<file path="config.mk">
export PLATFORM = asap7
export DESIGN_NAME = pcpi_mul_arbiter
export DESIGN_NICKNAME = d
export VERILOG_FILES = /design/src/rtl/pcpi_pkg.sv /design/src/rtl/rr_arbiter.sv /design/src/rtl/pcpi_mul_arbiter.sv
export SDC_FILE = /design/constraint.sdc
export NUM_CORES = 1
export LEC_CHECK = 0
export ABC_AREA = 1
export BUFFER_PORTS_ARGS = -buffer_cell BUFx2_ASAP7_75t_R
export CORE_MARGIN = 1
export CORE_UTILIZATION = 35
export CORNER = WC
export CTS_CLUSTER_DIAMETER = 15
export DETAILED_ROUTE_END_ITERATION = 8
export GPL_ROUTABILITY_DRIVEN = 0
export GPL_TIMING_DRIVEN = 0
export HOLD_SLACK_MARGIN = 6.0
export PLACE_DENSITY_LB_ADDON = 0.15
export SLEW_MARGIN = 10
export SYNTH_ARGS = -nofsm -noshare
export SYNTH_HDL_FRONTEND = slang
export SYNTH_SLANG_ARGS = --single-unit
</file>
<file path="constraint.sdc">
# times in ps, capacitances in fF
create_clock -name clk -period 710 [get_ports clk]
set_input_delay 142 -clock clk [delete_from_list [all_inputs] [get_ports clk]]
set_output_delay 142 -clock clk [all_outputs]
set_load 5 [all_outputs]
</file>
<file path="src/rtl/pcpi_pkg.sv">
// Shared definitions for the PCPI multiplier arbiter: RV32M opcode fields,
// FSM state encoding and the MUL-family instruction decoder.
package pcpi_pkg;

    localparam logic [6:0] OPCODE_OP     = 7'b0110011;
    localparam logic [6:0] FUNCT7_MULDIV = 7'b0000001;

    typedef enum logic [1:0] {
        ST_IDLE  = 2'd0,
        ST_ISSUE = 2'd1,
        ST_GAP   = 2'd2
    } state_e;

    // funct3[2]==0 selects MUL/MULH/MULHSU/MULHU; DIV/REM have funct3[2]==1.
    function automatic logic is_mul_insn(input logic [31:0] insn);
        return (insn[6:0] == OPCODE_OP) && (insn[31:25] == FUNCT7_MULDIV) && !insn[14];
    endfunction

endpackage

</file>
<file path="src/rtl/rr_arbiter.sv">
// Combinational round-robin picker: the first asserted request at or after
// ptr_i (wrapping) wins, reported as one-hot grant plus binary index.
module rr_arbiter #(
    parameter  int N  = 2,
    localparam int PW = (N > 1) ? $clog2(N) : 1
) (
    input  logic [N-1:0]  req_i,
    input  logic [PW-1:0] ptr_i,
    output logic [N-1:0]  grant_o,
    output logic [PW-1:0] idx_o,
    output logic          any_o
);

    always_comb begin
        int          j;
        logic [PW-1:0] jj;
        grant_o = '0;
        idx_o   = '0;
        any_o   = 1'b0;
        j       = 0;
        jj      = '0;
        for (int k = 0; k < N; k++) begin
            j = int'(ptr_i) + k;
            if (j >= N) j = j - N;
            jj = PW'(j);
            if (!any_o && req_i[jj]) begin
                any_o       = 1'b1;
                grant_o[jj] = 1'b1;
                idx_o       = jj;
            end
        end
    end

endmodule

</file>
<file path="src/rtl/pcpi_mul_arbiter.sv">
// Shares one PCPI multiplier between NUM_REQ PCPI requesters: decodes MUL-family
// instructions, arbitrates round-robin, drives the multiplier and routes results back.
module pcpi_mul_arbiter
    import pcpi_pkg::*;
#(
    parameter int NUM_REQ        = 2,
    parameter int TIMEOUT_CYCLES = 64
) (
    input  logic                    clk,
    input  logic                    resetn,
    input  logic [NUM_REQ-1:0]      req_valid,
    input  logic [NUM_REQ*32-1:0]   req_insn,
    input  logic [NUM_REQ*32-1:0]   req_rs1,
    input  logic [NUM_REQ*32-1:0]   req_rs2,
    output logic [NUM_REQ-1:0]      req_wr,
    output logic [NUM_REQ*32-1:0]   req_rd,
    output logic [NUM_REQ-1:0]      req_wait,
    output logic [NUM_REQ-1:0]      req_ready,
    output logic                    mul_valid,
    output logic [31:0]             mul_insn,
    output logic [31:0]             mul_rs1,
    output logic [31:0]             mul_rs2,
    input  logic                    mul_wr,
    input  logic [31:0]             mul_rd,
    input  logic                    mul_wait,
    input  logic                    mul_ready,
    output logic                    err_timeout
);

    localparam int PW = (NUM_REQ > 1) ? $clog2(NUM_REQ) : 1;
    localparam int TW = $clog2(TIMEOUT_CYCLES + 1);

    logic [NUM_REQ-1:0][31:0] insn_v, rs1_v, rs2_v;
    assign insn_v = req_insn;
    assign rs1_v  = req_rs1;
    assign rs2_v  = req_rs2;

    state_e                   state_q;
    logic [PW-1:0]            ptr_q, g_q;
    logic [TW-1:0]            timer_q;
    logic                     abandon_q;
    logic [NUM_REQ-1:0]       done_q;
    logic                     mul_valid_q;
    logic [31:0]              mul_insn_q, mul_rs1_q, mul_rs2_q;
    logic [NUM_REQ-1:0]       req_wr_q, req_wait_q, req_ready_q;
    logic [NUM_REQ-1:0][31:0] req_rd_q;
    logic                     err_q;

    // The multiplier's own wait is informational only; our req_wait covers the core.
    logic unused_mul_wait;
    assign unused_mul_wait = mul_wait;

    logic [NUM_REQ-1:0] claim;
    always_comb begin
        claim = '0;
        for (int i = 0; i < NUM_REQ; i++) begin
            claim[i] = req_valid[i] & is_mul_insn(insn_v[i]) & ~done_q[i];
        end
    end

    logic [NUM_REQ-1:0] pick_grant;
    logic [PW-1:0]      pick_idx;
    logic               pick_any;

    rr_arbiter #(.N(NUM_REQ)) u_rr (
        .req_i   (claim),
        .ptr_i   (ptr_q),
        .grant_o (pick_grant),
        .idx_o   (pick_idx),
        .any_o   (pick_any)
    );

    logic [31:0] sel_insn, sel_rs1, sel_rs2;
    always_comb begin
        sel_insn = '0;
        sel_rs1  = '0;
        sel_rs2  = '0;
        for (int i = 0; i < NUM_REQ; i++) begin
            if (pick_grant[i]) begin
                sel_insn = insn_v[i];
                sel_rs1  = rs1_v[i];
                sel_rs2  = rs2_v[i];
            end
        end
    end

    // Result is delivered only if the grantee has held valid for the whole op.
    logic          keep;
    logic [PW-1:0] next_ptr;
    assign keep     = !abandon_q && req_valid[g_q];
    assign next_ptr = (g_q == PW'(NUM_REQ - 1)) ? '0 : g_q + PW'(1);

    always_ff @(posedge clk or negedge resetn) begin
        if (!resetn) begin
            state_q     <= ST_IDLE;
            ptr_q       <= '0;
            g_q         <= '0;
            timer_q     <= '0;
            abandon_q   <= 1'b0;
            done_q      <= '0;
            mul_valid_q <= 1'b0;
            mul_insn_q  <= '0;
            mul_rs1_q   <= '0;
            mul_rs2_q   <= '0;
            req_wr_q    <= '0;
            req_wait_q  <= '0;
            req_ready_q <= '0;
            req_rd_q    <= '0;
            err_q       <= 1'b0;
        end else begin
            req_ready_q <= '0;
            req_wr_q    <= '0;
            req_wait_q  <= claim;
            done_q      <= done_q & req_valid;
            case (state_q)
                ST_IDLE: begin
                    if (pick_any) begin
                        g_q         <= pick_idx;
                        mul_insn_q  <= sel_insn;
                        mul_rs1_q   <= sel_rs1;
                        mul_rs2_q   <= sel_rs2;
                        mul_valid_q <= 1'b1;
                        timer_q     <= '0;
                        abandon_q   <= 1'b0;
                        state_q     <= ST_ISSUE;
                    end
                end
                ST_ISSUE: begin
                    if (!req_valid[g_q]) abandon_q <= 1'b1;
                    if (mul_ready) begin
                        mul_valid_q <= 1'b0;
                        ptr_q       <= next_ptr;
                        state_q     <= ST_GAP;
                        if (keep) begin
                            req_ready_q[g_q] <= 1'b1;
                            req_wr_q[g_q]    <= mul_wr;
                            req_rd_q[g_q]    <= mul_rd;
                            done_q[g_q]      <= 1'b1;
                            req_wait_q[g_q]  <= 1'b0;
                        end
                    end else if (timer_q == TW'(TIMEOUT_CYCLES - 1)) begin
                        // Abort: release the core with wr=0 rather than let it hang.
                        mul_valid_q <= 1'b0;
                        err_q       <= 1'b1;
                        ptr_q       <= next_ptr;
                        state_q     <= ST_GAP;
                        if (keep) begin
                            req_ready_q[g_q] <= 1'b1;
                            done_q[g_q]      <= 1'b1;
                            req_wait_q[g_q]  <= 1'b0;
                        end
                    end else begin
                        timer_q <= timer_q + TW'(1);
                    end
                end
                ST_GAP:  state_q <= ST_IDLE;
                default: state_q <= ST_IDLE;
            endcase
        end
    end

    assign mul_valid   = mul_valid_q;
    assign mul_insn    = mul_insn_q;
    assign mul_rs1     = mul_rs1_q;
    assign mul_rs2     = mul_rs2_q;
    assign req_wr      = req_wr_q;
    assign req_rd      = req_rd_q;
    assign req_wait    = req_wait_q;
    assign req_ready   = req_ready_q;
    assign err_timeout = err_q;

endmodule

</file>
==> metrics.md, run 1 <==
| Metric | Value |
|---|---|
| Final min period | 499 ps |
| Hold_ws | 19.0 ps |
| Antenna diodes | 0 |
| Crit end category | flop |
| Hold-fix buffers, CTS | 0 |
| Unrepaired setup endpoints after global routing | no |
| Initial Util | 35.5% |
| Vias per Instance | 5.92 |
| PwrDens | 2090 nW/um^2 |
| Post-CTS sizing | 0 |
| Post-synthesis async set-or-reset flop share | 100% |
| Critical Path Most Common Cell | NAND2x2 |
| Critical Path Source Type | flop |
| Sequential area share after synthesis | 42.3% |
| Worst EP required | 807 ps |
| VDD IR-drop max | 1.06 mV |
| CP arrival | 596 ps |
| CP cell instances | AND2x2 > BUFx2 > INVx1 > AOI21x1 > AND2x4 > BUFx12f > NAND2x2 > NAND2x2 |
| Synth-to-Final Area Change | 31.1% |
| Leak Pwr | 2260 nW |
| Clock root buffer | BUFx4 |
| Horiz. Die Dim | 22.7 microns |
| CORE AREA | 424 sq um |
| Worst-margin pin slew | 165 ps |
| Via Count | 11300 |
| Ports | 399 |
| CP peak stage delay | 98 ps |
| Slew Limit Fails | 0 |
| Share of layout cells above drive strength 1 | 33.0% |
| # port buffers | 387 |
| Final Cycle Share | 70.3% |
| Hold/Removal Path Class | input port to asynchronous set/reset pin |
| CTS tree | built |
| Top_reg_cell synth | DFFASRHQNx1 |
| Row count | 76 |
| Max Fanout on Critical Path | 10 |
| Post-Layout Cell Count | 1902 |
| Number of distinct library cells after synthesis | 30 |
| Syn. warnings | 1 |
| CTS sink cnt | 168 |
| Routed Antenna Nets | 0 |
| Clock transition at path regs | 26 ps |
| Setup Viol. Count Final | 0 |
| Die area | 517 sq um |
| DRC Markers | 0 |
| Final #Nets | 1969 |
| Final WS setup | 211 ps |
| Post-synth top area cell | DFFASRHQNx1 |
| Placed Instances | 1871 |
| FMAX | 2000 MHz |
| DRT iter0 DRCs | 147 |
| Post-synthesis sequential element count | 168 |
| Slowest stage cell, crit path | DFFASRHQNx1 |
| Status | finished, final reports clean |
| Die height | 22.7 microns |
| Setup Crit Path Kind | flop to flop |
| Skew-Pair Late Insertion Delay | 130 ps |
| Worst clock skew | 8.58 ps |
| DP Worst Slack | 133 ps |
| Final Util | 46.5% |
| Drt total wl | 3930 microns |
| Fillers | 2362 |
| Global-route wire length before repair | 5880 microns |
| Count leader, synth | INVx1 |
| Post-CTS setup buffer count | 0 |
| Endpoints failing hold | 0 |
| Avg Inst Size Synth | 0.131 sq um |
| Drt first pass iters | 4 |
| CTS H-tree depth | 4 |
| Largest net degree at the start of global routing | 58 |
| Maxcap violations | 0 |
| Cells after Synth | 1154 |
| Post-Syn Area | 151 sq um |
| Clock buffer depth | 2 |
| Routed len/inst | 2.07 microns |
| Vias in the first global route | 11000 |
| Slew HR | 48.5% |
| CTS Buf Count | 17 |
| Synth top area share | 42.3% |
| Commonest cells in the netlist | INVx1 (267), NOR2x1 (192), DFFASRHQNx1 (168), AOI21x1 (123), NAND2x1 (85) |
| Gr usage total | 9.21% |
| Area contributors post-synth | DFFASRHQNx1 (42%), NOR2x1 (11%), AOI21x1 (9.5%), INVx1 (7.8%), NAND2x2 (6.5%) |
| DP HPWL | 3190 microns |
| GR Overflow Total | 0 |
-- where the power goes --
| group | internal (mW) | total, mW | switching, mW |
|---|---|---|---|
| combinational | 0.0181 | 0.0461 | 0.0263 |
| sequential | 0.174 | 0.174 | 0.000239 |
| clock | 0.101 | 0.192 | 0.0903 |
-- cell families (layout without fill, tap and decap cells) --
kind of cell | Yosys count | in the layout | share of synthesized area [%]
buf+inv | 337 | 757 | 11.9
other cells | 2 | 178 | 0.0581
simple gates | 411 | 411 | 28.9
flops | 168 | 168 | 42.3
compound gates | 236 | 236 | 17.0
-- registers in the layout, indices dropped and copies added (netlist names) --
name and flops:
req_wait 2, g_q 1, mul_insn 18, ptr_q 1, done_q 2, timer_q 7, err_timeout 1, req_ready 2
state_q 2, mul_valid 1, mul_rs2 32, mul_rs1 32, abandon_q 1, req_rd 64, req_wr 2
-- layout make-up --
type | instances | area, sq um | area share (%)
repair buffers | 389 | 29.2 | 14.8
inverters | 272 | 12.0 | 6.07
tie cells | 178 | 7.79 | 3.94
multi-input cells | 647 | 69.0 | 34.9
clock buffers | 21 | 4.13 | 2.09
clock inverters | 10 | 1.43 | 0.723
flip-flops and latches | 168 | 63.7 | 32.2
well taps | 152 | 4.43 | 2.24
plain buffers | 65 | 5.86 | 2.97
-- per-layer routing --
layer | track usage (%) | vias up | wire (microns)
M2 | 20.4 | 5928 | 1460
M1 | - | 4411 | -
M3 | 16.4 | 678 | 1670
M7 | 0 | - | 0
M4 | 3.83 | 252 | 445
M6 | 0 | 0 | 0
M5 | 5.22 | 0 | 356
-- final timing paths --
kind                                         from                       to  slack [ps]  cells after the start
max in group asynchronous                  resetn          g_q$_DFFE_PN0P_         523                      2
max                        state_q[0]$_DFFE_PN0P_  mul_rs1[24]$_DFFE_PN0P_         211                      8
min in group clk                       req_rs2[8]   mul_rs2[8]$_DFFE_PN0P_          39                      3
min                                        resetn   req_rd[38]$_DFFE_PN0P_          19                      1
min reg2reg                timer_q[4]$_DFFE_PN0P_   timer_q[4]$_DFFE_PN0P_          81                      1
max reg2reg                state_q[0]$_DFFE_PN0P_  mul_rs1[24]$_DFFE_PN0P_         211                      8
-- critical path, delay by kind of cell (launching register included) --
| family | cells | cell delay [ps] |
|---|---|---|
| compound gates | 1 | 87 |
| simple gates | 4 | 152 |
| buf+inv | 3 | 118 |
| flops | 1 | 98 |
-- stage by stage --
stage / TNS, ps / area [sq um] / power (mW)
floorplan: 0 / 158 / 0.196
global placement: -0.0281 / 191 / 0.225
detailed placement: 0 / 192 / 0.225
CTS: 0 / 198 / 0.416
global route: 0 / 198 / 0.426
finish: 0 / 198 / 0.412
-- placed cells by master, fill, tap and decap left out, types with 12 or more instances in the layout --
master         n
AOI21x1      123
AO21x1        67
BUFx10        18
BUFx2        430
OAI21x1       43
NAND3x1       32
BUFx3         12
TIEHIx1      168
NOR2x1       192
NAND2x1       85
DFFASRHQNx1  168
INVx1        267
NAND2x2       67
Power figures use the tool's default switching activity.
==> run 2, diff against run 1 <==
Clock period 710 ps to 460 ps, I/O delays scaled along.
==> metrics.md, run 2 (synthesis gave the netlist of run 1 again) <==
| Metric | Value |
|---|---|
| Ports | 399 (unchanged) |
| Endpoints failing hold | 0 (unchanged) |
| CTS sink cnt | 168 (unchanged) |
| Worst clock skew | 8.57 ps (-0.00397 ps) |
| R2r worst-path depth | 9 (+1) |
| CP peak stage delay | 102 ps (+4 ps) |
| Vias in the first global route | 11800 (+6.9%) |
| Initial Util | 35.5% (unchanged) |
| DP HPWL | 3190 microns (unchanged) |
| DRT iter0 DRCs | 154 (+4.8%) |
| Via Count | 12000 (+6.2%) |
| Final Cycle Share | 95.3% (+25 points) |
| CTS Buf Count | 17 (unchanged) |
| Slowest stage cell, crit path | DFFASRHQNx1 |
| Largest net degree at the start of global routing | 58 (unchanged) |
| Reg-to-Reg Start | done_q[1]$_DFF_PN0_ |
| # port buffers | 387 (unchanged) |
| FMAX | 2280 MHz (+14%) |
| Slew HR | 56.1% (+7.6 points) |
| CP cell instances | NAND3x1 > NOR3x1 > NAND2x2 > OAI21x1 > NOR2x2 > BUFx2 > AOI21x1 > NAND2x1 > BUFx2 |
| DRC Markers | 0 (unchanged) |
| Hold_ws | 15.8 ps (-3.19 ps) |
| Gr usage total | 9.44% (+0.23 points) |
| Share of layout cells above drive strength 1 | 38.7% (+5.7 points) |
| Setup Crit Path Kind | flop to flop |
| CP arrival | 536 ps (-60 ps) |
| PwrDens | 3090 nW/um^2 (+48%) |
| Status | finished, final reports clean |
| CORE AREA | 424 sq um (unchanged) |
| Worst EP required | 557 ps (-250 ps) |
| Hold/Removal Path Class | input port to flop |
| Global-route wire length before repair | 6080 microns (+3.5%) |
| Maxcap violations | 0 (unchanged) |
| Vias per Instance | 5.82 (-1.8%) |
| Unrepaired setup endpoints after global routing | yes |
| Hold path startpoint | req_rs1[12] |
| Routed len/inst | 1.96 microns (-5.1%) |
| Die height | 22.7 microns (unchanged) |
| Hold Crit Endpoint | mul_rs1[12]$_DFFE_PN0P_ |
| R2r endpoint | mul_rs2[8]$_DFFE_PN0P_ |
| Die area | 517 sq um (unchanged) |
| Synth-to-Final Area Change | 39.7% |
| Row count | 76 (unchanged) |
| Clock root buffer | BUFx4 |
| R2R Setup Slk | 22 ps (-190 ps) |
| Leak Pwr | 2510 nW (+11%) |
| CTS tree | built |
| Horiz. Die Dim | 22.7 microns (unchanged) |
| Drt first pass iters | 4 (unchanged) |
| Tot Pwr | 0.649 mW (+58%) |
| Largest register FFs | 64 (unchanged) |
| Commonest non-fill, non-tap cell in the layout | BUFx2 |
| CTS H-tree depth | 4 (unchanged) |
| Skew-Pair Late Insertion Delay | 130 ps (about the same) |
| GR Overflow Total | 0 (unchanged) |
| Slew Limit Fails | 0 (unchanged) |
| Clock transition at path regs | 27 ps (about the same) |
| VDD IR-drop max | 1.65 mV (+55%) |
| Drt total wl | 4040 microns (+2.6%) |
| Setup Viol. Count Final | 0 (unchanged) |
| Antenna diodes | 0 (unchanged) |
| Final #Nets | 2124 (+7.9%) |
| Depth of the worst hold-timing path | 5 |
| Max Fanout on Critical Path | 8 (-2) |
| Commonest non-fill, non-tap cells in the layout | BUFx2 (566), INVx1 (265), NOR2x1 (190) |
| Critical Path Most Common Cell | BUFx2 |
| Clock buffer depth | 2 (unchanged) |
| Critical Path Source Type | flop |
| Final min period | 438 ps (-60.5 ps) |
| Crit end category | flop |
| Worst-margin pin slew | 140 ps (-24.5 ps) |
| Routed Antenna Nets | 0 (unchanged) |
## run 2: cell types whose count changed in the layout (fill, tap and decap cells not counted), moves of 2 or more
cell	delta
INVx2	+2
INVx1	-2
BUFx2	+136
NOR2x2	+2
BUFx4f	+8
BUFx12f	+2
NOR2x1	-2
BUFx6f	+7
## run 2: per-stage QoR
stage | TNS (ps) | area [sq um] | utilization (%) | instances | worst slack, ps
after CTS | 0 | 208 | 49.1 | 2039 | 1.15
after global routing | -17.6 | 210 | 49.6 | 2057 | -4.83
after floorplan | 0 | 158 | - | 1330 | 13.6
final | 0 | 210 | 49.6 | 2057 | 21.6
after detailed placement | -4346 | 192 | 45.2 | 1871 | -67.2
after global placement | -35602 | 191 | 45.0 | 1869 | -200
## run 2: worst max path at each step
stage                              from                       to  cells past startpoint
floorplan           done_q[0]$_DFF_PN0_  mul_rs1[11]$_DFFE_PN0P_                      8
detailed placement          req_insn[3]   mul_rs1[7]$_DFFE_PN0P_                     10
finish              done_q[1]$_DFF_PN0_   mul_rs2[8]$_DFFE_PN0P_                      9
global placement                 resetn  mul_rs1[20]$_DFFE_PN0P_                      1
global route        done_q[1]$_DFF_PN0_   mul_rs2[5]$_DFFE_PN0P_                      9
CTS                 done_q[0]$_DFF_PN0_  mul_rs2[31]$_DFFE_PN0P_                      8
## run 2: cell type report
type	count	area, sq um
sequential	168	63.7
tie	178	7.79
inverter	272	12.0
timing repair buffer	544	40.8
clock buffer	21	4.13
tap	152	4.43
clock inverter	10	1.43
buffer	65	6.94
multi-input combinational	647	69.2
fill	2323	214
## run 2: report_power, final
group | switching [mW] | internal [mW] | total, mW
Clock | 0.139 | 0.156 | 0.295
Sequential | 0.000354 | 0.268 | 0.269
Combinational | 0.0449 | 0.0384 | 0.0852
Total | 0.184 | 0.463 | 0.649
## run 2: critical path, delay by kind of cell (launching register included)
kind / cells / cell delay (ps)
buffers and inverters: 2 / 71
DFF: 1 / 102
and+or+nand+nor: 5 / 184
AOI/OAI and AO/OA: 2 / 47
## run 2: routing by layer
metal  wire (microns)  track usage [%]  up-vias
M7                  0                0        -
M6                  0                0        0
M5                321             4.71        0
M4                443             3.46      246
M3               1780             17.7      731
M2               1490             20.8     6275
M1                  -                -     4721
## run 2: what timing repair did
action | CTS | global route
hold buffers | 127 | 0
setup buffers | 10 | 18
pin swaps | 3 | 7
hold endpoints to repair | 179 | 0
setup endpoints to repair | 122 | 128
==> run 3, diff against run 2 <==
Settings changed: SETUP_SLACK_MARGIN from default to 10.0.
Clock period 460 ps to 380 ps, I/O delays scaled along.
==> metrics.md, run 3 (synthesis gave the netlist of run 1 again) <==
| Metric | Value |
|---|---|
| CP Depth | 9 (unchanged) |
| CP cell instances | NAND2x1 > INVx1 > NAND3x1 > NOR3x1 > OAI21x1 > AND2x6 > BUFx12f > NAND2x2 > NAND2x2 |
| Skew-Pair Late Insertion Delay | 130 ps (about the same) |
| Routed Antenna Nets | 0 (unchanged) |
| Final Util | 61.0% (+11 points) |
| DRT iter0 DRCs | 183 (+19%) |
| Slew HR | 54.4% (-1.7 points) |
| Hold/Removal Path Class | input port to asynchronous set/reset pin |
| Gr usage total | 10.5% (+1.0 points) |
| Ports | 399 (unchanged) |
| Via Count | 14200 (+19%) |
| VDD IR-drop max | 3.01 mV (+83%) |
| DP Worst Slack | -127 ps (-60.0 ps) |
| Seq. cell area | 63.7 sq um (unchanged) |
| Fillers | 2259 (-2.8%) |
| R2R Setup Slk | -62 ps (-84 ps) |
| FMAX | 2260 MHz (-0.80%) |
| Multi-input gate area | 74.2 sq um (+7.3%) |
| Crit path buffers/inverters | 2 (unchanged) |
| Clk pwr share | 44.1% (-1.4 points) |
| Final WS setup | -61.9 ps (-83.5 ps) |
| Violated checks | setup timing |
| DP HPWL | 3180 microns (-0.23%) |
| Share of layout cells above drive strength 1 | 53.8% (+15 points) |
| Vias in the first global route | 13600 (+15%) |
| Die area | 517 sq um (unchanged) |
| CP arrival | 541 ps (+5 ps) |
| Tot Pwr | 0.824 mW (+27%) |
| R2r endpoint | mul_insn[12]$_DFFE_PN0P_ |
| Global-route wire length before repair | 6840 microns (+13%) |
| Setup crit end | mul_insn[12]$_DFFE_PN0P_ |
| CTS Buf Count | 17 (unchanged) |
| Crit end category | flop |
| Clock root buffer | BUFx4 |
| Comb pwr share | 16.5% (+3.4 points) |
| Slew Limit Fails | 0 (unchanged) |
| Final Cycle Share | 116% (+21 points) |
| CTS tree | built |
| Antenna diodes | 0 (unchanged) |
| Setup Viol. Count Final | 133 (+133) |
| Critical Path Source Type | flop |
| DP Area | 194 sq um (+0.81%) |
| R2r worst-path depth | 9 (unchanged) |
| Net switching power | 0.257 mW (+40%) |
| CTS sink cnt | 168 (unchanged) |
| Largest register FFs | 64 (unchanged) |
| Sequential share of power | 39.4% (-2.0 points) |
| # port buffers | 387 (unchanged) |
| Leak Pwr | 3870 nW (+54%) |
| Critical Path Most Common Cell | NAND2x2 |
| PwrDens | 3180 nW/um^2 (+3.2%) |
| Largest net degree at the start of global routing | 59 (+1.7%) |
| Commonest non-fill, non-tap cells in the layout | BUFx2 (794), INVx1 (257), BUFx3 (168), DFFASRHQNx1 (168), TIEHIx1 (168) |
| CTS H-tree depth | 4 (unchanged) |
| Horiz. Die Dim | 22.7 microns (unchanged) |
| Endpoints failing hold | 0 (unchanged) |
| Drt first pass iters | 4 (unchanged) |
| Switching Share | 31.2% (+2.9 points) |
| Commonest non-fill, non-tap cell in the layout | BUFx2 |
| Setup Crit Path Kind | flop to flop |
| Final #Nets | 2569 (+21%) |
| Worst EP required | 479 ps (-78 ps) |
| Routed len/inst | 1.84 microns (-6.1%) |
| Initial Util | 35.5% (unchanged) |
| Worst clock skew | 8.41 ps (-0.162 ps) |
| Slowest stage cell, crit path | DFFASRHQNx1 |
| Maxcap violations | 0 (unchanged) |
| Pint | 0.563 mW (+22%) |
| Drt total wl | 4610 microns (+14%) |
| CP peak stage delay | 107 ps (+5 ps) |
| Clock buffer depth | 2 (unchanged) |
| Finished Cell Area | 259 sq um (+23%) |
| Die height | 22.7 microns (unchanged) |
| Reg-to-Reg Start | done_q[0]$_DFF_PN0_ |
| DRC Markers | 0 (unchanged) |
| CORE AREA | 424 sq um (unchanged) |
| Hold_ws | 21.2 ps (+5.36 ps) |
| Final min period | 442 ps (+3.52 ps) |
| CP top delay family | simple AND/OR/NAND/NOR gates |
| Unrepaired setup endpoints after global routing | yes |
| Row count | 76 (unchanged) |
| Critical path launch point | done_q[0]$_DFF_PN0_ |
| Worst-margin pin slew | 146 ps (+5.59 ps) |
| GR Overflow Total | 0 (unchanged) |
| Max Fanout on Critical Path | 10 (+2) |
| Vias per Instance | 5.68 (-2.4%) |
| Synth-to-Final Area Change | 71.8% |
| Status | finished with violations |
| Clock transition at path regs | 29 ps (+2 ps) |
## run 3: power groups by stage
| stage | Sequential, mW | Clock, mW | Combinational [mW] |
|---|---|---|---|
| 2_1_floorplan | 0.333 | 0 | 0.0315 |
| 3_3_place_gp | 0.337 | 0 | 0.0827 |
| 3_5_place_dp | 0.333 | 0 | 0.0854 |
| 4_1_cts | 0.325 | 0.369 | 0.134 |
| 5_1_grt | 0.324 | 0.383 | 0.144 |
| 6_report | 0.325 | 0.363 | 0.136 |
## run 3: worst min-delay path: stages
cell	delay [ps]
BUFx2	19
BUFx2	23
BUFx8	33
BUFx24	39
## run 3: layer usage
metal / wire [microns] / GRT usage, % / vias up
M7: 0 / 0 / -
M6: 0 / 0 / 0
M5: 317 / 4.50 / 0
M4: 499 / 3.63 / 262
M3: 2170 / 20.5 / 862
M2: 1630 / 22.9 / 7491
M1: - / - / 5604
## run 3: how the worst min path moves through the flow
stage / startpoint / endpoint / slack (ps) / depth (start not counted)
floorplan: resetn / abandon_q$_DFFE_PN0P_ / 48 / 0
global placement: timer_q[4]$_DFFE_PN0P_ / timer_q[4]$_DFFE_PN0P_ / 81 / 1
detailed placement: timer_q[3]$_DFFE_PN0P_ / timer_q[3]$_DFFE_PN0P_ / 82 / 1
CTS: req_insn[40] / mul_insn[8]$_DFFE_PN0P_ / 13 / 5
global route: req_rs2[57] / mul_rs2[25]$_DFFE_PN0P_ / 11 / 5
finish: resetn / req_rd[15]$_DFFE_PN0P_ / 21 / 4
## run 3: stage by stage
| stage | setup TNS, ps | std cells |
|---|---|---|
| 2_1_floorplan | -5327 | 1330 |
| 3_3_place_gp | -57440 | 1869 |
| 3_5_place_dp | -14895 | 1871 |
| 4_1_cts | -4818 | 2391 |
| 5_1_grt | -7887 | 2503 |
| 6_report | -5101 | 2503 |
## run 3: repair_timing
action                     4_1_cts  5_1_grt
gates cloned                     8        9
pin swaps                       30       30
setup buffers                  154      106
hold endpoints to repair       204        0
setup endpoints to repair      319      322
hold buffers                   326        0
## run 3: final cells by class
| class | instances | share of cell area [%] |
|---|---|---|
| Buffer | 63 | 3.56 |
| Timing Repair Buffer | 991 | 31.2 |
| Tap cell | 152 | 1.71 |
| Sequential cell | 168 | 24.6 |
| Clock inverter | 15 | 1.18 |
| Clock buffer | 17 | 1.30 |
| Inverter | 272 | 4.71 |
| Multi-Input combinational cell | 647 | 28.7 |
| Tie cell | 178 | 3.01 |
